### src/rtl/game_pkg.sv
// Shared encodings for the obstacle game: FSM states, scheduler phases, counter width.
package game_pkg;

  localparam int CNT_W = 12;

  typedef enum logic [1:0] {
    S_MAIN     = 2'b00,
    S_CONTINUE = 2'b01,
    S_OVER     = 2'b10,
    S_CLEAR    = 2'b11
  } game_state_e;

  typedef enum logic [1:0] {
    P_IDLE   = 2'b00,
    P_COUNT  = 2'b01,
    P_RUN    = 2'b10,
    P_FREEZE = 2'b11
  } phase_e;

endpackage

### src/rtl/tick_divider.sv
// Free-running divider with a period latched on clear and on every wrap.
module tick_divider
  import game_pkg::*;
(
  input  logic             clk,
  input  logic             rst,
  input  logic             clr_i,
  input  logic             en_i,
  input  logic [CNT_W-1:0] period_i,
  output logic             wrap_o,
  output logic             tick_o
);

  logic [CNT_W-1:0] cnt_q, cnt_d;
  logic [CNT_W-1:0] period_q, period_d;
  logic             tick_q, tick_d;

  // The wrap is a combinational early warning so the parent can register companions of the tick.
  assign wrap_o = en_i && (cnt_q == period_q - CNT_W'(1));
  assign tick_o = tick_q;

  always_comb begin
    cnt_d    = cnt_q;
    period_d = period_q;
    tick_d   = 1'b0;
    if (clr_i) begin
      cnt_d    = '0;
      period_d = period_i;
    end else if (en_i) begin
      if (wrap_o) begin
        cnt_d    = '0;
        period_d = period_i;
        tick_d   = 1'b1;
      end else begin
        cnt_d = cnt_q + CNT_W'(1);
      end
    end
  end

  always_ff @(posedge clk) begin
    if (rst) begin
      cnt_q    <= '0;
      period_q <= '0;
      tick_q   <= 1'b0;
    end else begin
      cnt_q    <= cnt_d;
      period_q <= period_d;
      tick_q   <= tick_d;
    end
  end

endmodule

### src/rtl/game_scheduler.sv
// Pacing controller: countdown, scroll tick and spawn pacing, score/level keeping, clear flag.
module game_scheduler
  import game_pkg::*;
#(
  parameter int TICK_BASE      = 400,
  parameter int TICK_STEP      = 100,
  parameter int COUNTDOWN_MS   = 3000,
  parameter int LEVEL_UP_SCORE = 10,
  parameter int CLEAR_SCORE    = 40,
  parameter int SPAWN_EVERY    = 4
) (
  input  logic       clk,
  input  logic       rst,
  input  logic [1:0] game_state,
  input  logic       obstacle_passed,
  output logic       countdown_active,
  output logic [1:0] countdown_sec,
  output logic       scroll_tick,
  output logic       spawn_req,
  output logic [7:0] score,
  output logic [1:0] level,
  output logic       game_clear
);

  localparam int CW3 = CNT_W + 3;
  localparam logic [CNT_W-1:0] PER0       = CNT_W'(TICK_BASE);
  localparam logic [CNT_W-1:0] PER1       = CNT_W'(TICK_BASE - TICK_STEP);
  localparam logic [CNT_W-1:0] PER2       = CNT_W'(TICK_BASE - 2 * TICK_STEP);
  localparam logic [CNT_W-1:0] PER3       = CNT_W'(TICK_BASE - 3 * TICK_STEP);
  localparam logic [CNT_W-1:0] CD_LOAD    = CNT_W'(COUNTDOWN_MS - 1);
  localparam logic [CW3-1:0]   THR1       = CW3'(COUNTDOWN_MS);
  localparam logic [CW3-1:0]   THR2       = CW3'(2 * COUNTDOWN_MS);
  localparam logic [CNT_W-1:0] LVL_LAST   = CNT_W'(LEVEL_UP_SCORE - 1);
  localparam logic [CNT_W-1:0] SPAWN_LAST = CNT_W'(SPAWN_EVERY - 1);
  localparam logic [7:0]       CLEAR_TH   = 8'(CLEAR_SCORE);

  // ceil(3*(cnt+1)/COUNTDOWN_MS) by comparing against the one- and two-third marks.
  function automatic logic [1:0] secs_left(input logic [CNT_W-1:0] cnt);
    logic [CW3-1:0] rem3;
    rem3 = (CW3'(cnt) << 1) + CW3'(cnt) + CW3'(3);
    if (rem3 > THR2)      return 2'd3;
    else if (rem3 > THR1) return 2'd2;
    else                  return 2'd1;
  endfunction

  function automatic logic [CNT_W-1:0] period_for(input logic [1:0] lvl);
    case (lvl)
      2'd0:    return PER0;
      2'd1:    return PER1;
      2'd2:    return PER2;
      default: return PER3;
    endcase
  endfunction

  phase_e           phase_q, phase_d;
  logic [CNT_W-1:0] cd_q, cd_d;
  logic [CNT_W-1:0] spawn_cnt_q, spawn_cnt_d;
  logic [CNT_W-1:0] lvl_cnt_q, lvl_cnt_d;
  logic [7:0]       score_q, score_d;
  logic [1:0]       level_q, level_d;
  logic             clear_q, clear_d;
  logic             cd_active_q, cd_active_d;
  logic [1:0]       cd_sec_q, cd_sec_d;
  logic             spawn_req_q, spawn_req_d;
  logic             run_go, div_clr, div_wrap, div_tick;
  logic             halt_req;

  assign halt_req = (game_state == S_OVER) || (game_state == S_CLEAR);

  always_comb begin
    phase_d = phase_q;
    cd_d    = cd_q;
    case (phase_q)
      P_IDLE: begin
        if (game_state == S_CONTINUE) begin
          phase_d = P_COUNT;
          cd_d    = CD_LOAD;
        end
      end
      P_COUNT: begin
        if (halt_req)           phase_d = P_FREEZE;
        else if (cd_q == '0)    phase_d = P_RUN;
        else                    cd_d    = cd_q - CNT_W'(1);
      end
      P_RUN: begin
        if (halt_req) phase_d = P_FREEZE;
      end
      default: ;
    endcase
    if (game_state == S_MAIN) begin
      phase_d = P_IDLE;
      cd_d    = '0;
    end
  end

  // Staying in P_RUN implies game_state is CONTINUE, so halts and MAIN both stop counting.
  assign run_go  = (phase_q == P_RUN) && (phase_d == P_RUN);
  assign div_clr = (phase_d == P_IDLE) || (phase_q == P_IDLE) || (phase_q == P_COUNT);

  tick_divider u_div (
    .clk      (clk),
    .rst      (rst),
    .clr_i    (div_clr),
    .en_i     (run_go),
    .period_i (period_for(level_q)),
    .wrap_o   (div_wrap),
    .tick_o   (div_tick)
  );

  always_comb begin
    spawn_cnt_d = spawn_cnt_q;
    spawn_req_d = 1'b0;
    score_d     = score_q;
    level_d     = level_q;
    lvl_cnt_d   = lvl_cnt_q;
    clear_d     = clear_q;
    if (div_clr) begin
      spawn_cnt_d = '0;
    end else if (div_wrap) begin
      if (spawn_cnt_q == SPAWN_LAST) begin
        spawn_cnt_d = '0;
        spawn_req_d = 1'b1;
      end else begin
        spawn_cnt_d = spawn_cnt_q + CNT_W'(1);
      end
    end
    if (run_go && obstacle_passed) begin
      if (score_q != 8'hFF) score_d = score_q + 8'd1;
      if (level_q != 2'd3) begin
        if (lvl_cnt_q == LVL_LAST) begin
          lvl_cnt_d = '0;
          level_d   = level_q + 2'd1;
        end else begin
          lvl_cnt_d = lvl_cnt_q + CNT_W'(1);
        end
      end
    end
    if ((phase_q == P_RUN) && (score_q >= CLEAR_TH)) clear_d = 1'b1;
    if (phase_d == P_IDLE) begin
      score_d   = '0;
      level_d   = '0;
      lvl_cnt_d = '0;
      clear_d   = 1'b0;
    end
    cd_active_d = (phase_d == P_COUNT);
    cd_sec_d    = cd_active_d ? secs_left(cd_d) : 2'd0;
  end

  always_ff @(posedge clk) begin
    if (rst) begin
      phase_q     <= P_IDLE;
      cd_q        <= '0;
      spawn_cnt_q <= '0;
      lvl_cnt_q   <= '0;
      score_q     <= '0;
      level_q     <= '0;
      clear_q     <= 1'b0;
      cd_active_q <= 1'b0;
      cd_sec_q    <= '0;
      spawn_req_q <= 1'b0;
    end else begin
      phase_q     <= phase_d;
      cd_q        <= cd_d;
      spawn_cnt_q <= spawn_cnt_d;
      lvl_cnt_q   <= lvl_cnt_d;
      score_q     <= score_d;
      level_q     <= level_d;
      clear_q     <= clear_d;
      cd_active_q <= cd_active_d;
      cd_sec_q    <= cd_sec_d;
      spawn_req_q <= spawn_req_d;
    end
  end

  assign countdown_active = cd_active_q;
  assign countdown_sec    = cd_sec_q;
  assign scroll_tick      = div_tick;
  assign spawn_req        = spawn_req_q;
  assign score            = score_q;
  assign level            = level_q;
  assign game_clear       = clear_q;

endmodule

### config.mk
export PLATFORM = asap7
export DESIGN_NAME = game_scheduler
export DESIGN_NICKNAME = d
export VERILOG_FILES = /design/src/rtl/game_pkg.sv /design/src/rtl/tick_divider.sv /design/src/rtl/game_scheduler.sv
export SDC_FILE = /design/constraint.sdc
export NUM_CORES = 1
export LEC_CHECK = 0
export BUFFER_PORTS_ARGS = -buffer_cell BUFx4_ASAP7_75t_R
export CAP_MARGIN = 20
export CORE_ASPECT_RATIO = 0.9
export CORE_UTILIZATION = 25
export CORNER = TC
export DETAILED_ROUTE_END_ITERATION = 6
export HOLD_SLACK_MARGIN = 10.0
export PLACE_DENSITY = 0.52
export REMOVE_ABC_BUFFERS = 1
export SLEW_MARGIN = 20
export SYNTH_ARGS = -nofsm -noshare
export SYNTH_HDL_FRONTEND = slang
export SYNTH_HIERARCHICAL = 1
export SYNTH_MINIMUM_KEEP_SIZE = 0
export SYNTH_SLANG_ARGS = --single-unit
### constraint.sdc
# times in ps, capacitances in fF
create_clock -name clk -period 1380 [get_ports clk]
set_input_delay 138 -clock clk [delete_from_list [all_inputs] [get_ports clk]]
set_output_delay 138 -clock clk [all_outputs]
set_load 2 [all_outputs]
Word-level counts from Yosys, hierarchy flattened
Cells that the tools add are included.
{"block": "word_totals", "regBits": 78, "elab_cells": 87}
{"block": "classes", "n_addsub": 9, "n_lt_le_gt_ge": 3, "eq_ne": 14, "muxes": 22, "n_bitwise": 3, "n_reduce_logical": 23}
{"operator": "$mux 12", "count": 10}
{"operator": "$add 12x1->12 const B", "count": 3}
{"operator": "$pmux 9 s3", "count": 1}
{"operator": "$pmux 12 s2", "count": 1}
{"operator": "$sub 12x1->12 const B", "count": 2}
{"operator": "$add 14x2->15 const B", "count": 1}
{"operator": "$gt 15x12->1 const B", "count": 1}
{"operator": "$gt 15x13->1 const B", "count": 1}
{"operator": "$add 13x12->14", "count": 1}
{"operator": "$mux 2", "count": 7}
{"operator": "$eq 12x12->1", "count": 1}
{"operator": "$eq 12x2->1 const B", "count": 1}
{"operator": "$eq 12x4->1 const B", "count": 1}
{"operator": "$logic_not 12->1", "count": 1}
{"operator": "$eq 2x2->1 const B", "count": 5}
{"operator": "$add 8x1->8 const B", "count": 1}
{"operator": "$eq 2x1->1 const B", "count": 4}
{"operator": "$ge 8x6->1 const B", "count": 1}
{"operator": "$logic_not 2->1", "count": 4}
{"operator": "$ne 8x8->1 const B", "count": 1}
{"operator": "$pmux 2 s3", "count": 1}
{"operator": "$reduce_and 2->1", "count": 3}
{"operator": "$reduce_or 2->1", "count": 3}
{"operator": "$reduce_or 3->1", "count": 2}
{"operator": "other kinds (8)", "count": 17}

Depth between registers and ports, before layout
Gate-level depths: netlist (run 1).
{"block": "depth", "ltp_word": 11, "ltp_mapped": 17}

Hierarchy
Netlist (run 1), hierarchy kept.
{"module": "game_scheduler", "n_inst": 1, "cells_per_inst": 457, "area_each_um2": 55.594, "seq_area_each_um2": 15.455}
{"module": "tick_divider", "n_inst": 1, "cells_per_inst": 170, "area_each_um2": 23.634, "seq_area_each_um2": 7.290}

Worst setup path after synthesis (run 1)
OpenSTA, ideal clock, no wires.
{"block": "synth_path", "path_kind": "input -> register", "startpoint": "input game_state[1]", "endpoint": "register spawn_cnt_q[11]", "arrival_time_ps": 630.2, "setup_slack_ps": 732.4, "cell_stages": 17, "path_buffers": 2, "cell_sequence": "BUFx6f INVx5 AND4x2 AND3x1 AND4x1 NAND3x1 BUFx4f INVx1 INVx1 OR3x1 OR3x1 OR3x1 OR2x2 OR3x1 OR3x1 XOR2x2 AND2x2"}
{"element": "start: declaration", "line_no": "game_scheduler.sv:14", "rtl": "input logic [1:0] game_state,"}
{"element": "$eq 2x2->1", "line_no": "game_scheduler.sv:68", "rtl": "assign halt_req = (game_state == S_OVER) || (game_state == S_CLEAR);"}
{"element": "$logic_or 1x1->1", "line_no": "game_scheduler.sv:68"}
{"element": "$mux 2, on equally long branches", "line_no": "game_scheduler.sv:86, game_scheduler.sv:81"}
{"element": "$pmux 2 s3", "line_no": "game_scheduler.sv:73", "rtl": "case (phase_q)"}
{"element": "$mux 2 *", "line_no": "game_scheduler.sv:90", "rtl": "if (game_state == S_MAIN) begin"}
{"element": "$eq 2x2->1 *", "line_no": "game_scheduler.sv:97", "rtl": "assign run_go = (phase_q == P_RUN) && (phase_d == P_RUN);"}
{"element": "$logic_and 1x1->1 *", "line_no": "game_scheduler.sv:97"}
{"element": "named net run_go", "line_no": "game_scheduler.sv:65", "rtl": "logic run_go, div_clr, div_wrap, div_tick;"}
{"element": "$logic_and 1x1->1 *", "line_no": "tick_divider.sv:19", "rtl": "assign wrap_o = en_i && (cnt_q == period_q - CNT_W'(1));"}
{"element": "named net div_wrap", "line_no": "game_scheduler.sv:65"}
{"element": "end signal: assignment", "line_no": "game_scheduler.sv:164", "rtl": "spawn_cnt_q <= spawn_cnt_d;"}
{"element": "end: declaration", "line_no": "game_scheduler.sv:57", "rtl": "logic [CNT_W-1:0] spawn_cnt_q, spawn_cnt_d;"}
Mark *: on every way through the listed nets, which the timed path passes. The rest lies on a longest branch.
A chain may end at the register's enable or synchronous reset.

Final worst setup path (run 1)
{"block": "layout_path", "startpoint": "register u_div.period_q[0]", "endpoint": "register spawn_cnt_q[11]"}
{"block": "layout_via", "elab_chain_len": 3}
{"element": "start: declaration", "line_no": "tick_divider.sv:15", "rtl": "logic [CNT_W-1:0] period_q, period_d;"}
{"element": "start signal: assignment", "line_no": "tick_divider.sv:47", "rtl": "period_q <= period_d;"}
{"element": "$sub 12x1->12", "line_no": "tick_divider.sv:19"}
{"element": "$eq 12x12->1", "line_no": "tick_divider.sv:19"}
{"element": "$logic_and 1x1->1", "line_no": "tick_divider.sv:19"}
{"element": "named net div_wrap", "line_no": "game_scheduler.sv:65"}
The timed path passes the listed nets, and every way through them passes these cells.

==> metrics, run 1 <==
fraction of layout cells with a size suffix above 1=0.299; DR iter-0 viols=between 100 and 150; Final min period=~670 ps; area share of and/or/nand/nor cells after synthesis=0.371; Ant. Diodes=0; # hold bufs at CTS=0; CP startpoint kind=flip-flop; Gate power share=0.253; placed instance area=slightly above 80 um2; Worst Path Required=1435 ps; I/O pin cnt=21; pin count of the biggest net entering global routing=24; unrepaired setup endpoints after global routing=false; Clock Skews=4.82 ps; relative slew slack=0.378; GRT Overall Usage=0.0461; Post-DRT Antenna Nets=0; core area=314 um2; number of clock sinks=between 70 and 80; gpl congestion=between 0.5 and 0.6; worst-path fanout max=23; PostCTS Resize Cnt=0; Switching Fraction=0.322; DR WL/cell=between 1.5 and 2 um; Compound-Gate Fraction of Synth Area=0.176; register share of total power=0.445; CTS buffer count=9; Psw=approximately 0.051 mW; worst-margin pin slew=slightly below 200 ps; pre-CTS WS=approximately 640 ps; most frequent cells after synthesis=DFFHQNx1 (78), INVx1 (57), NAND2x1 (55); Via Count=between 5,000 and 6,000; setup tns final=0 ps; part of the power in the clock network=0.302; die width=between 20 and 25 um; dominant cells by area after synthesis=DFFHQNx1 (29%), NAND2x1 (6.1%), XNOR2x2 (5.7%), AND3x1 (5.6%), AND2x2 (5.2%); register clock-pin slew on the reported worst setup and hold paths=about 28 ps; Hold/Removal Path Class=reg -> reg; H-tree depth=3; placed insts=roughly 750; fmax=1.49 GHz; largest family of logic cells by synthesized area=simple AND/OR/NAND/NOR gates; adder-cell share of the synthesized area=0; total global routing overflow=0; pwr dens=approximately 1900 nW/um2; Clock Latency Late Sink=approximately 67 ps; Power Internal=0.107 mW; Die Height=approximately 19 um; Filler cells=roughly 1,400; Port Buffers=20; DP Wirelength=around 1.1 mm; status=finished, final reports clean; Tot Pwr=roughly 0.16 mW; Static Leak=74.7 nW; via/cell ratio=approximately 7; Yosys reg bits=just under 80; Max VDD drop=0.471 mV; part of the cycle the worst path needs=0.485; DRC violations left=0; top-count cell post-synth=DFFHQNx1; final hold violation count=0; deepest clock path buffer count=2; Synth area leader=DFFHQNx1; post-synthesis sequential area ratio=0.287; root buffer cell=BUFx4; Crit Path Class=reg -> reg; Final nets=about 640; CTS tree=built; Ys Warns=33; post-synthesis xor/xnor area fraction=0.0916; crit end category=flip-flop; worst setup margin=approximately 710 ps; total setup buffers inserted after CTS=0; Area Overhead vs Synth=6.15%; Syn Area/Cell=0.126 um2; Initial DRT Pass Iterations=4; max-slew violations=0; Synth top area share=0.287; wirelength, routed=1.47 mm; DIE AREA=392 um2; first-pass GRT wire length=between 2 and 2.5 mm; post-synthesis async set-or-reset flop share=0; Final Setup Violations=0; Distinct cells, synth=45; Max-cap violations=0; Final Cell Area=roughly 84 um2; Post-Syn Area=79.2 um2; most common flop cell mapped by yosys=DFFHQNx1; Syn Inst Count=627; FP Rows=62; Initial Util=0.253; vias in the first global route=~4,700; WP data arrival=725 ps; Non-Filler Instances=around 760
flip-flops by register name (all words and copies together), names as in the netlist:
register,cells
spawn_cnt_q,12
level,2
lvl_cnt_q,12
u_div/tick_o,1
u_div/period_q,12
u_div/cnt_q,12
countdown_active,1
score,8
countdown_sec,2
game_clear,1
spawn_req,1
phase_q,2
cd_q,12
cell type report:
cell class                      count  area, um2  area share
Tie cell                            5      0.219     0.00260
Tap cell                          124       3.62      0.0430
Clock buffer                       12       1.44      0.0172
Clock inverter                      4      0.627     0.00745
Multi-Input combinational cell    459       50.7       0.602
Sequential cell                    78       22.7       0.270
Inverter                           60       2.74      0.0326
Timing Repair Buffer               20       2.04      0.0243
logic make-up after synthesis:
kind of cell / Yosys count
AND/OR/NAND/NOR: 303
AO/OA/AOI/OAI: 111
buffers and inverters: 89
flip-flops: 78
XOR/XNOR: 45
other: 1
path summary, 6_finish.rpt:
check	startpoint	slack (ps)	endpoint	depth (start not counted)
max reg2reg	u_div/period_q[0]	710	spawn_cnt_q[11]	15
min	game_clear	54	game_clear	1
min reg2reg	game_clear	54	game_clear	1
max	u_div/period_q[0]	710	spawn_cnt_q[11]	15
per-stage QoR:
stage          hold slack, ps  utilization
2_1_floorplan            51.9            -
3_3_place_gp             56.2        0.262
3_5_place_dp             56.6        0.262
4_1_cts                  56.3        0.268
5_1_grt                  56.9        0.268
6_report                 54.4        0.268
placed cells by master, fill, tap and decap left out, types with 7 or more instances in the layout:
cell	instances
NAND3x1	7
BUFx4	29
AND4x1	20
AOI221x1	14
AND2x2	47
OA21x2	16
INVx1	57
AND5x1	16
OR2x2	15
OA211x2	7
AND3x1	51
XOR2x2	14
DFFHQNx1	78
OAI21x1	21
OR3x1	39
NOR2x1	22
NAND2x1	55
XNOR2x2	28
AOI21x1	12
AO21x1	22
power by group through the flow:
stage | Sequential (mW) | Combinational (mW) | Clock [mW]
floorplan | 0.0730 | 0.0352 | 0
global placement | 0.0734 | 0.0402 | 0
detailed placement | 0.0734 | 0.0401 | 0
CTS | 0.0705 | 0.0402 | 0.0491
global route | 0.0706 | 0.0421 | 0.0514
finish | 0.0705 | 0.0401 | 0.0478
critical path, cell delays in order, from the launching register on:
cell      delay, ps
DFFHQNx1         85
AND5x2           52
AND5x1           45
XNOR2x2          27
AND4x1           34
NAND3x1          63
INVx1            37
INVx1            19
OR3x1            44
OR3x1            43
OR3x1            42
OR2x2            32
OR3x1            40
OR3x1            37
XOR2x2           35
AND2x2           19
routing by layer:
metal / wire (um) / vias up / GRT usage
M1: - / 2208 / -
M2: 702 / 2924 / 0.119
M3: 666 / 165 / 0.0812
M7: 0 / - / 0
M5: 22 / 0 / 0.0110
M4: 74 / 17 / 0.0152
M6: 0 / 0 / 0
Power figures use the tool's default switching activity.
==> run 2: changes to the inputs <==
- ABC_AREA: not set -> 1
- PLACE_DENSITY: 0.52 -> 0.54
- clock period: 1380 -> 590 ps (I/O delays scaled with it)
==> metrics, run 2 <==
Reg-to-Reg Start=cd_q[7]; Worst Setup SP=cd_q[7]; crit end category=flip-flop; Worst Path Required=approximately 640 ps; final hold violation count=0; Post-Syn Area=90.4 um2; Via Count=between 5,000 and 6,000; Syn Area/Cell=0.113 um2; DRC violations left=0; register share of total power=0.387; # hold bufs at CTS=0; worst-margin pin slew=between 150 and 200 ps; CTS buffer count=9; Final nets=844; root buffer cell=BUFx4; post-synthesis async set-or-reset flop share=0; Final Setup Violations=0; DR iter-0 viols=63; pin count of the biggest net entering global routing=25; first-pass GRT wire length=between 2 and 2.5 mm; Final min period=between 500 and 600 ps; Power Internal=0.271 mW; HP Start=rst; relative slew slack=0.469; CTS tree=built; deepest clock path buffer count=2; GRT Overall Usage=0.0425; top-count cell post-synth=INVx1; most common flop cell mapped by yosys=DFFHQNx1; Switching Fraction=0.358; status=finished, final reports clean; gpl congestion=~0.52; total global routing overflow=0; Port Buffers=20; DP Wirelength=about 1.2 mm; FP Rows=66; max incr delay on CP=between 60 and 70 ps; Synth area leader=DFFHQNx1; die width=between 20 and 25 um; fraction of layout cells with a size suffix above 1=0.219; Initial DRT Pass Iterations=4; Ys Warns=33; H-tree depth=3; Ant. Diodes=0; most frequent cells after synthesis=INVx1 (155), NOR2x1 (99), NAND2x1 (85); Final Cell Area=99.5 um2; max-slew violations=0; Top cell by count, worst path=NAND2x1; most frequent cells in the layout=INVx1 (155), NOR2x1 (99), NAND2x1 (85); Post-DRT Antenna Nets=0; Max VDD drop=around 1.7 mV; critical path's slowest cell=DFFHQNx1; worst hold stages=2; fmax=about 1.8 GHz; vias in the first global route=around 5,500; Area Overhead vs Synth=10.0%; I/O pin cnt=21; Synth top area share=0.252; Hold/Removal Path Class=in -> reg; part of the power in the clock network=0.322; Psw=between 0.15 and 0.2 mW; CP startpoint kind=flip-flop; pwr dens=about 4200 nW/um2; core area=~360 um2; worst-path fanout max=5; WP data arrival=a little over 600 ps; dominant cells by area after synthesis=DFFHQNx1 (25%), NOR2x1 (9.6%), OAI21x1 (9.0%), NAND2x1 (8.2%), INVx1 (7.5%); post-synthesis sequential area ratio=0.252; crit-path cells=NAND2x1 > NOR2x2 > AND2x2 > NAND2x1 > OAI21x1 > AND5x1 > INVx1 > AOI21x1 > AND4x1 > AND4x1 > NAND2x1 > NOR2x1 > AND3x2 > AND3x2 > AND3x2 > AND3x1 > AND2x2 > INVx1 > NAND2x1 > AND3x1; Clock Latency Late Sink=around 68 ps; Final Util=0.279; Max-cap violations=0; Static Leak=about 87 nW; unrepaired setup endpoints after global routing=false; hold slack=approximately 32 ps; R2R cell count=20; DR WL/cell=between 1 and 1.5 um; DIE AREA=about 440 um2; part of the cycle the worst path needs=0.955; placed instance area=96.3 um2; wirelength, routed=~1.4 mm; Clock Skews=approximately 5.7 ps; commonest non-fill, non-tap cell in the layout=INVx1; Initial Util=0.254; Distinct cells, synth=38; Syn Inst Count=798; Yosys reg bits=approximately 80; Crit Path Class=reg -> reg; Tot Pwr=0.422 mW; via/cell ratio=about 5.9; number of clock sinks=between 70 and 80; Die Height=20.0 um; register clock-pin slew on the reported worst setup and hold paths=29 ps; Gate power share=0.291
run 2: cell types whose count changed in the layout (fill, tap and decap cells not counted), sizes merged, moves of 24 or more:
cell / before / now
INV: 63 / 164
NOR2: 23 / 124
OAI21: 21 / 70
NAND2: 55 / 92
AOI21: 12 / 47
XNOR2: 31 / 7
run 2: worst max-delay path: cells and delay by family (launching register included):
| family | cells | cell delay, ps |
|---|---|---|
| DFF | 1 | 62 |
| and+or+nand+nor | 16 | 430 |
| buffers and inverters | 2 | 23 |
| AOI/OAI and AO/OA | 2 | 35 |
run 2: layer usage:
| metal | track usage | wire [um] | up-vias | part of all wire |
|---|---|---|---|---|
| M1 | - | - | 2577 | - |
| M2 | 0.109 | 708 | 3050 | 0.49 |
| M3 | 0.0788 | 666 | 96 | 0.46 |
| M4 | 0.0113 | 53 | 19 | 0.037 |
| M5 | 0.00853 | 18 | 0 | 0.012 |
| M6 | 0 | 0 | 0 | 0 |
| M7 | 0 | 0 | - | 0 |
run 2: final timing paths:
path	to	slack, ps
max reg2reg	spawn_cnt_q[11]	26
min reg2reg	score[3]	52
max	spawn_cnt_q[11]	26
min	cd_q[3]	32
run 2: power by group through the flow:
stage / registers [mW] / clock network, mW / logic (mW)
6_report: 0.163 / 0.136 / 0.123
5_1_grt: 0.163 / 0.145 / 0.130
4_1_cts: 0.163 / 0.140 / 0.123
3_5_place_dp: 0.170 / 0 / 0.123
3_3_place_gp: 0.170 / 0 / 0.122
2_1_floorplan: 0.171 / 0 / 0.106
run 2: cell type report:
cell class                 instances  area (um2)
fill                            1608         257
multi-input combinational        545        59.0
sequential                        78        22.7
inverter                         161        7.17
tap                              132        3.85
timing repair buffer              39        3.70
clock buffer                      11        1.79
clock inverter                     5        1.04
tie                                5       0.219
run 2: logic make-up (layout without fill, tap and decap cells):
family | count (synthesis) | after routing | share of synthesized area
compound gates | 165 | 165 | 0.206
xor+xnor | 31 | 31 | 0.0556
buf+inv | 174 | 216 | 0.0961
flops | 78 | 78 | 0.252
other cells | 1 | 5 | 0.000484
simple gates | 349 | 349 | 0.390
run 2: repair_timing:
item / in CTS / in global routing
setup buffers: 0 / 4
gates resized for setup: 0 / 3
endpoints found under the setup margin: 0 / 2
run 2: stage by stage:
stage | setup TNS, ps | setup slack, ps | std cells
2_1_floorplan | -21.1 | -21.1 | 789
3_3_place_gp | 0 | 17.0 | 956
3_5_place_dp | 0 | 11.2 | 956
4_1_cts | 0 | 12.3 | 972
5_1_grt | 0 | 1.98 | 976
6_report | 0 | 26.3 | 976
==> run 3: changes to the inputs <==
- clock period: 590 -> 464 ps (I/O delays scaled with it)
==> metrics, run 3 (synthesis results as in run 2) <==
status=finished, violations left; failing checks=negative setup slack; final hold violation count=0; Clock Latency Late Sink=68 ps; Final Setup Violations=7; GRT M2 Usage=0.115; Clock Skews=between 6 and 7 ps; pre-CTS WS=-92.8 ps; CTS tree=built; Port Buffers=20; Post-DRT Antenna Nets=0; pin count of the biggest net entering global routing=25; total global routing overflow=0; vias in the first global route=about 6,100; Final min period=between 500 and 600 ps; CTS buffer count=9; DP Wirelength=about 1.3 mm; deepest clock path buffer count=2; DIE AREA=between 400 and 500 um2; Initial DRT Pass Iterations=3; pwr dens=between 5000 and 6000 nW/um2; FP Rows=between 60 and 70; worst-margin pin slew=about 160 ps; DRC violations left=0; DR iter-0 viols=65; crit end category=flip-flop; Worst Path Required=518 ps; register clock-pin slew on the reported worst setup and hold paths=slightly below 30 ps; first-pass GRT wire length=about 2.7 mm; I/O pin cnt=21; Crit Path Class=reg -> reg; part of the cycle the worst path needs=1.09; relative slew slack=0.493; root buffer cell=BUFx4; fraction of layout cells with a size suffix above 1=0.357; gpl congestion=between 0.5 and 0.6; H-tree depth=3; GRT Overall Usage=0.0453; Final Util=0.326; M3 usage=0.0866; area of the multi-input gates=approximately 60 um2; Reg area=around 23 um2; Die Height=around 20 um; core area=approximately 360 um2; Max-cap violations=0; commonest non-fill, non-tap cell in the layout=BUFx3; Ant. Diodes=0; CP startpoint kind=flip-flop; GR Util M4=0.0120; WP data arrival=559 ps; worst-path fanout max=3; fmax=a little under 2 GHz; via/cell ratio=around 5.6; number of clock sinks=approximately 80; Max VDD drop=1.69 mV; Area Overhead vs Synth=28.4%; Via Count=6,421; Static Leak=approximately 120 nW; die width=approximately 22 um; wirelength, routed=about 1.6 mm; DR WL/cell=~1.4 um; Initial Util=0.254; Final nets=roughly 1,000; worst setup margin=-41.0 ps; Filler cells=approximately 1,700; most frequent cells in the layout=BUFx3 (188), INVx1 (152), NOR2x1 (99); gr busiest metal=M2; unrepaired setup endpoints after global routing=true; Hold/Removal Path Class=in -> reg; hold slack=between 10 and 15 ps; setup tns final=-210 ps; max-slew violations=0
-- run 3: changes by cell type in the layout (fill, tap and decap cells not counted), moves of 3 or more --
cell,before,now
AND2x2,30,27
AND2x4,8,11
AND3x2,3,0
AND3x4,0,3
BUFx3,19,188
BUFx6f,0,8
INVx1,155,152
INVx2,4,7
-- run 3: critical path, cell delays in order (launching register included) --
cell	delay [ps]
DFFHQNx1	69
NAND2x2	17
NOR2x2	15
AND2x4	21
NAND2x1	9
OAI21x1	15
AND5x1	40
INVx1	13
AOI21x1	18
AND4x1	32
AND4x1	35
NAND2x1	15
NOR2x1	17
AND3x4	29
AND3x4	26
AND3x4	26
AND3x1	27
AND2x2	22
INVx2	8
NAND2x1	10
AND3x1	25
-- run 3: cell type report --
class	instances	area share
multi-input cells	545	0.512
flip-flops and latches	78	0.196
repair buffers	216	0.169
inverters	161	0.0622
well taps	132	0.0332
clock inverters	6	0.0136
clock buffers	10	0.0117
tie cells	5	0.00188
-- run 3: path summary, 6_finish.rpt --
| kind | from | end | slack, ps | depth (start not counted) |
|---|---|---|---|---|
| worst max register to register | cd_q[1] | spawn_cnt_q[11] | -41 | 20 |
| worst min-delay path | rst | cd_q[3] | 15 | 2 |
| worst min register to register | score[3] | score[3] | 52 | 1 |
| worst max-delay path | cd_q[1] | spawn_cnt_q[11] | -41 | 20 |
-- run 3: metal layers --
layer,up-vias,wire [um]
M5,0,16
M3,98,724
M4,16,61
M2,3379,766
M6,0,0
M7,-,0
M1,2928,-
-- run 3: what timing repair did --
action,4_1_cts,5_1_grt
setup buffers,10,12
hold buffers,0,0
setup endpoints to repair,7,9
pin swaps,26,23
resized for setup,12,5
-- run 3: stage by stage --
step / total power [mW] / cells / cell area (um2)
floorplan: 0.351 / 789 / 89.1
global placement: 0.425 / 1116 / 110
detailed placement: 0.425 / 1116 / 110
CTS: 0.585 / 1142 / 115
global route: 0.603 / 1153 / 116
finish: 0.581 / 1153 / 116
-- run 3: power by group --
part / switching (mW) / internal [mW]
Clock: 0.0916 / 0.0675
Combinational: 0.114 / 0.102
Sequential: 0.00334 / 0.203
Total: 0.209 / 0.373
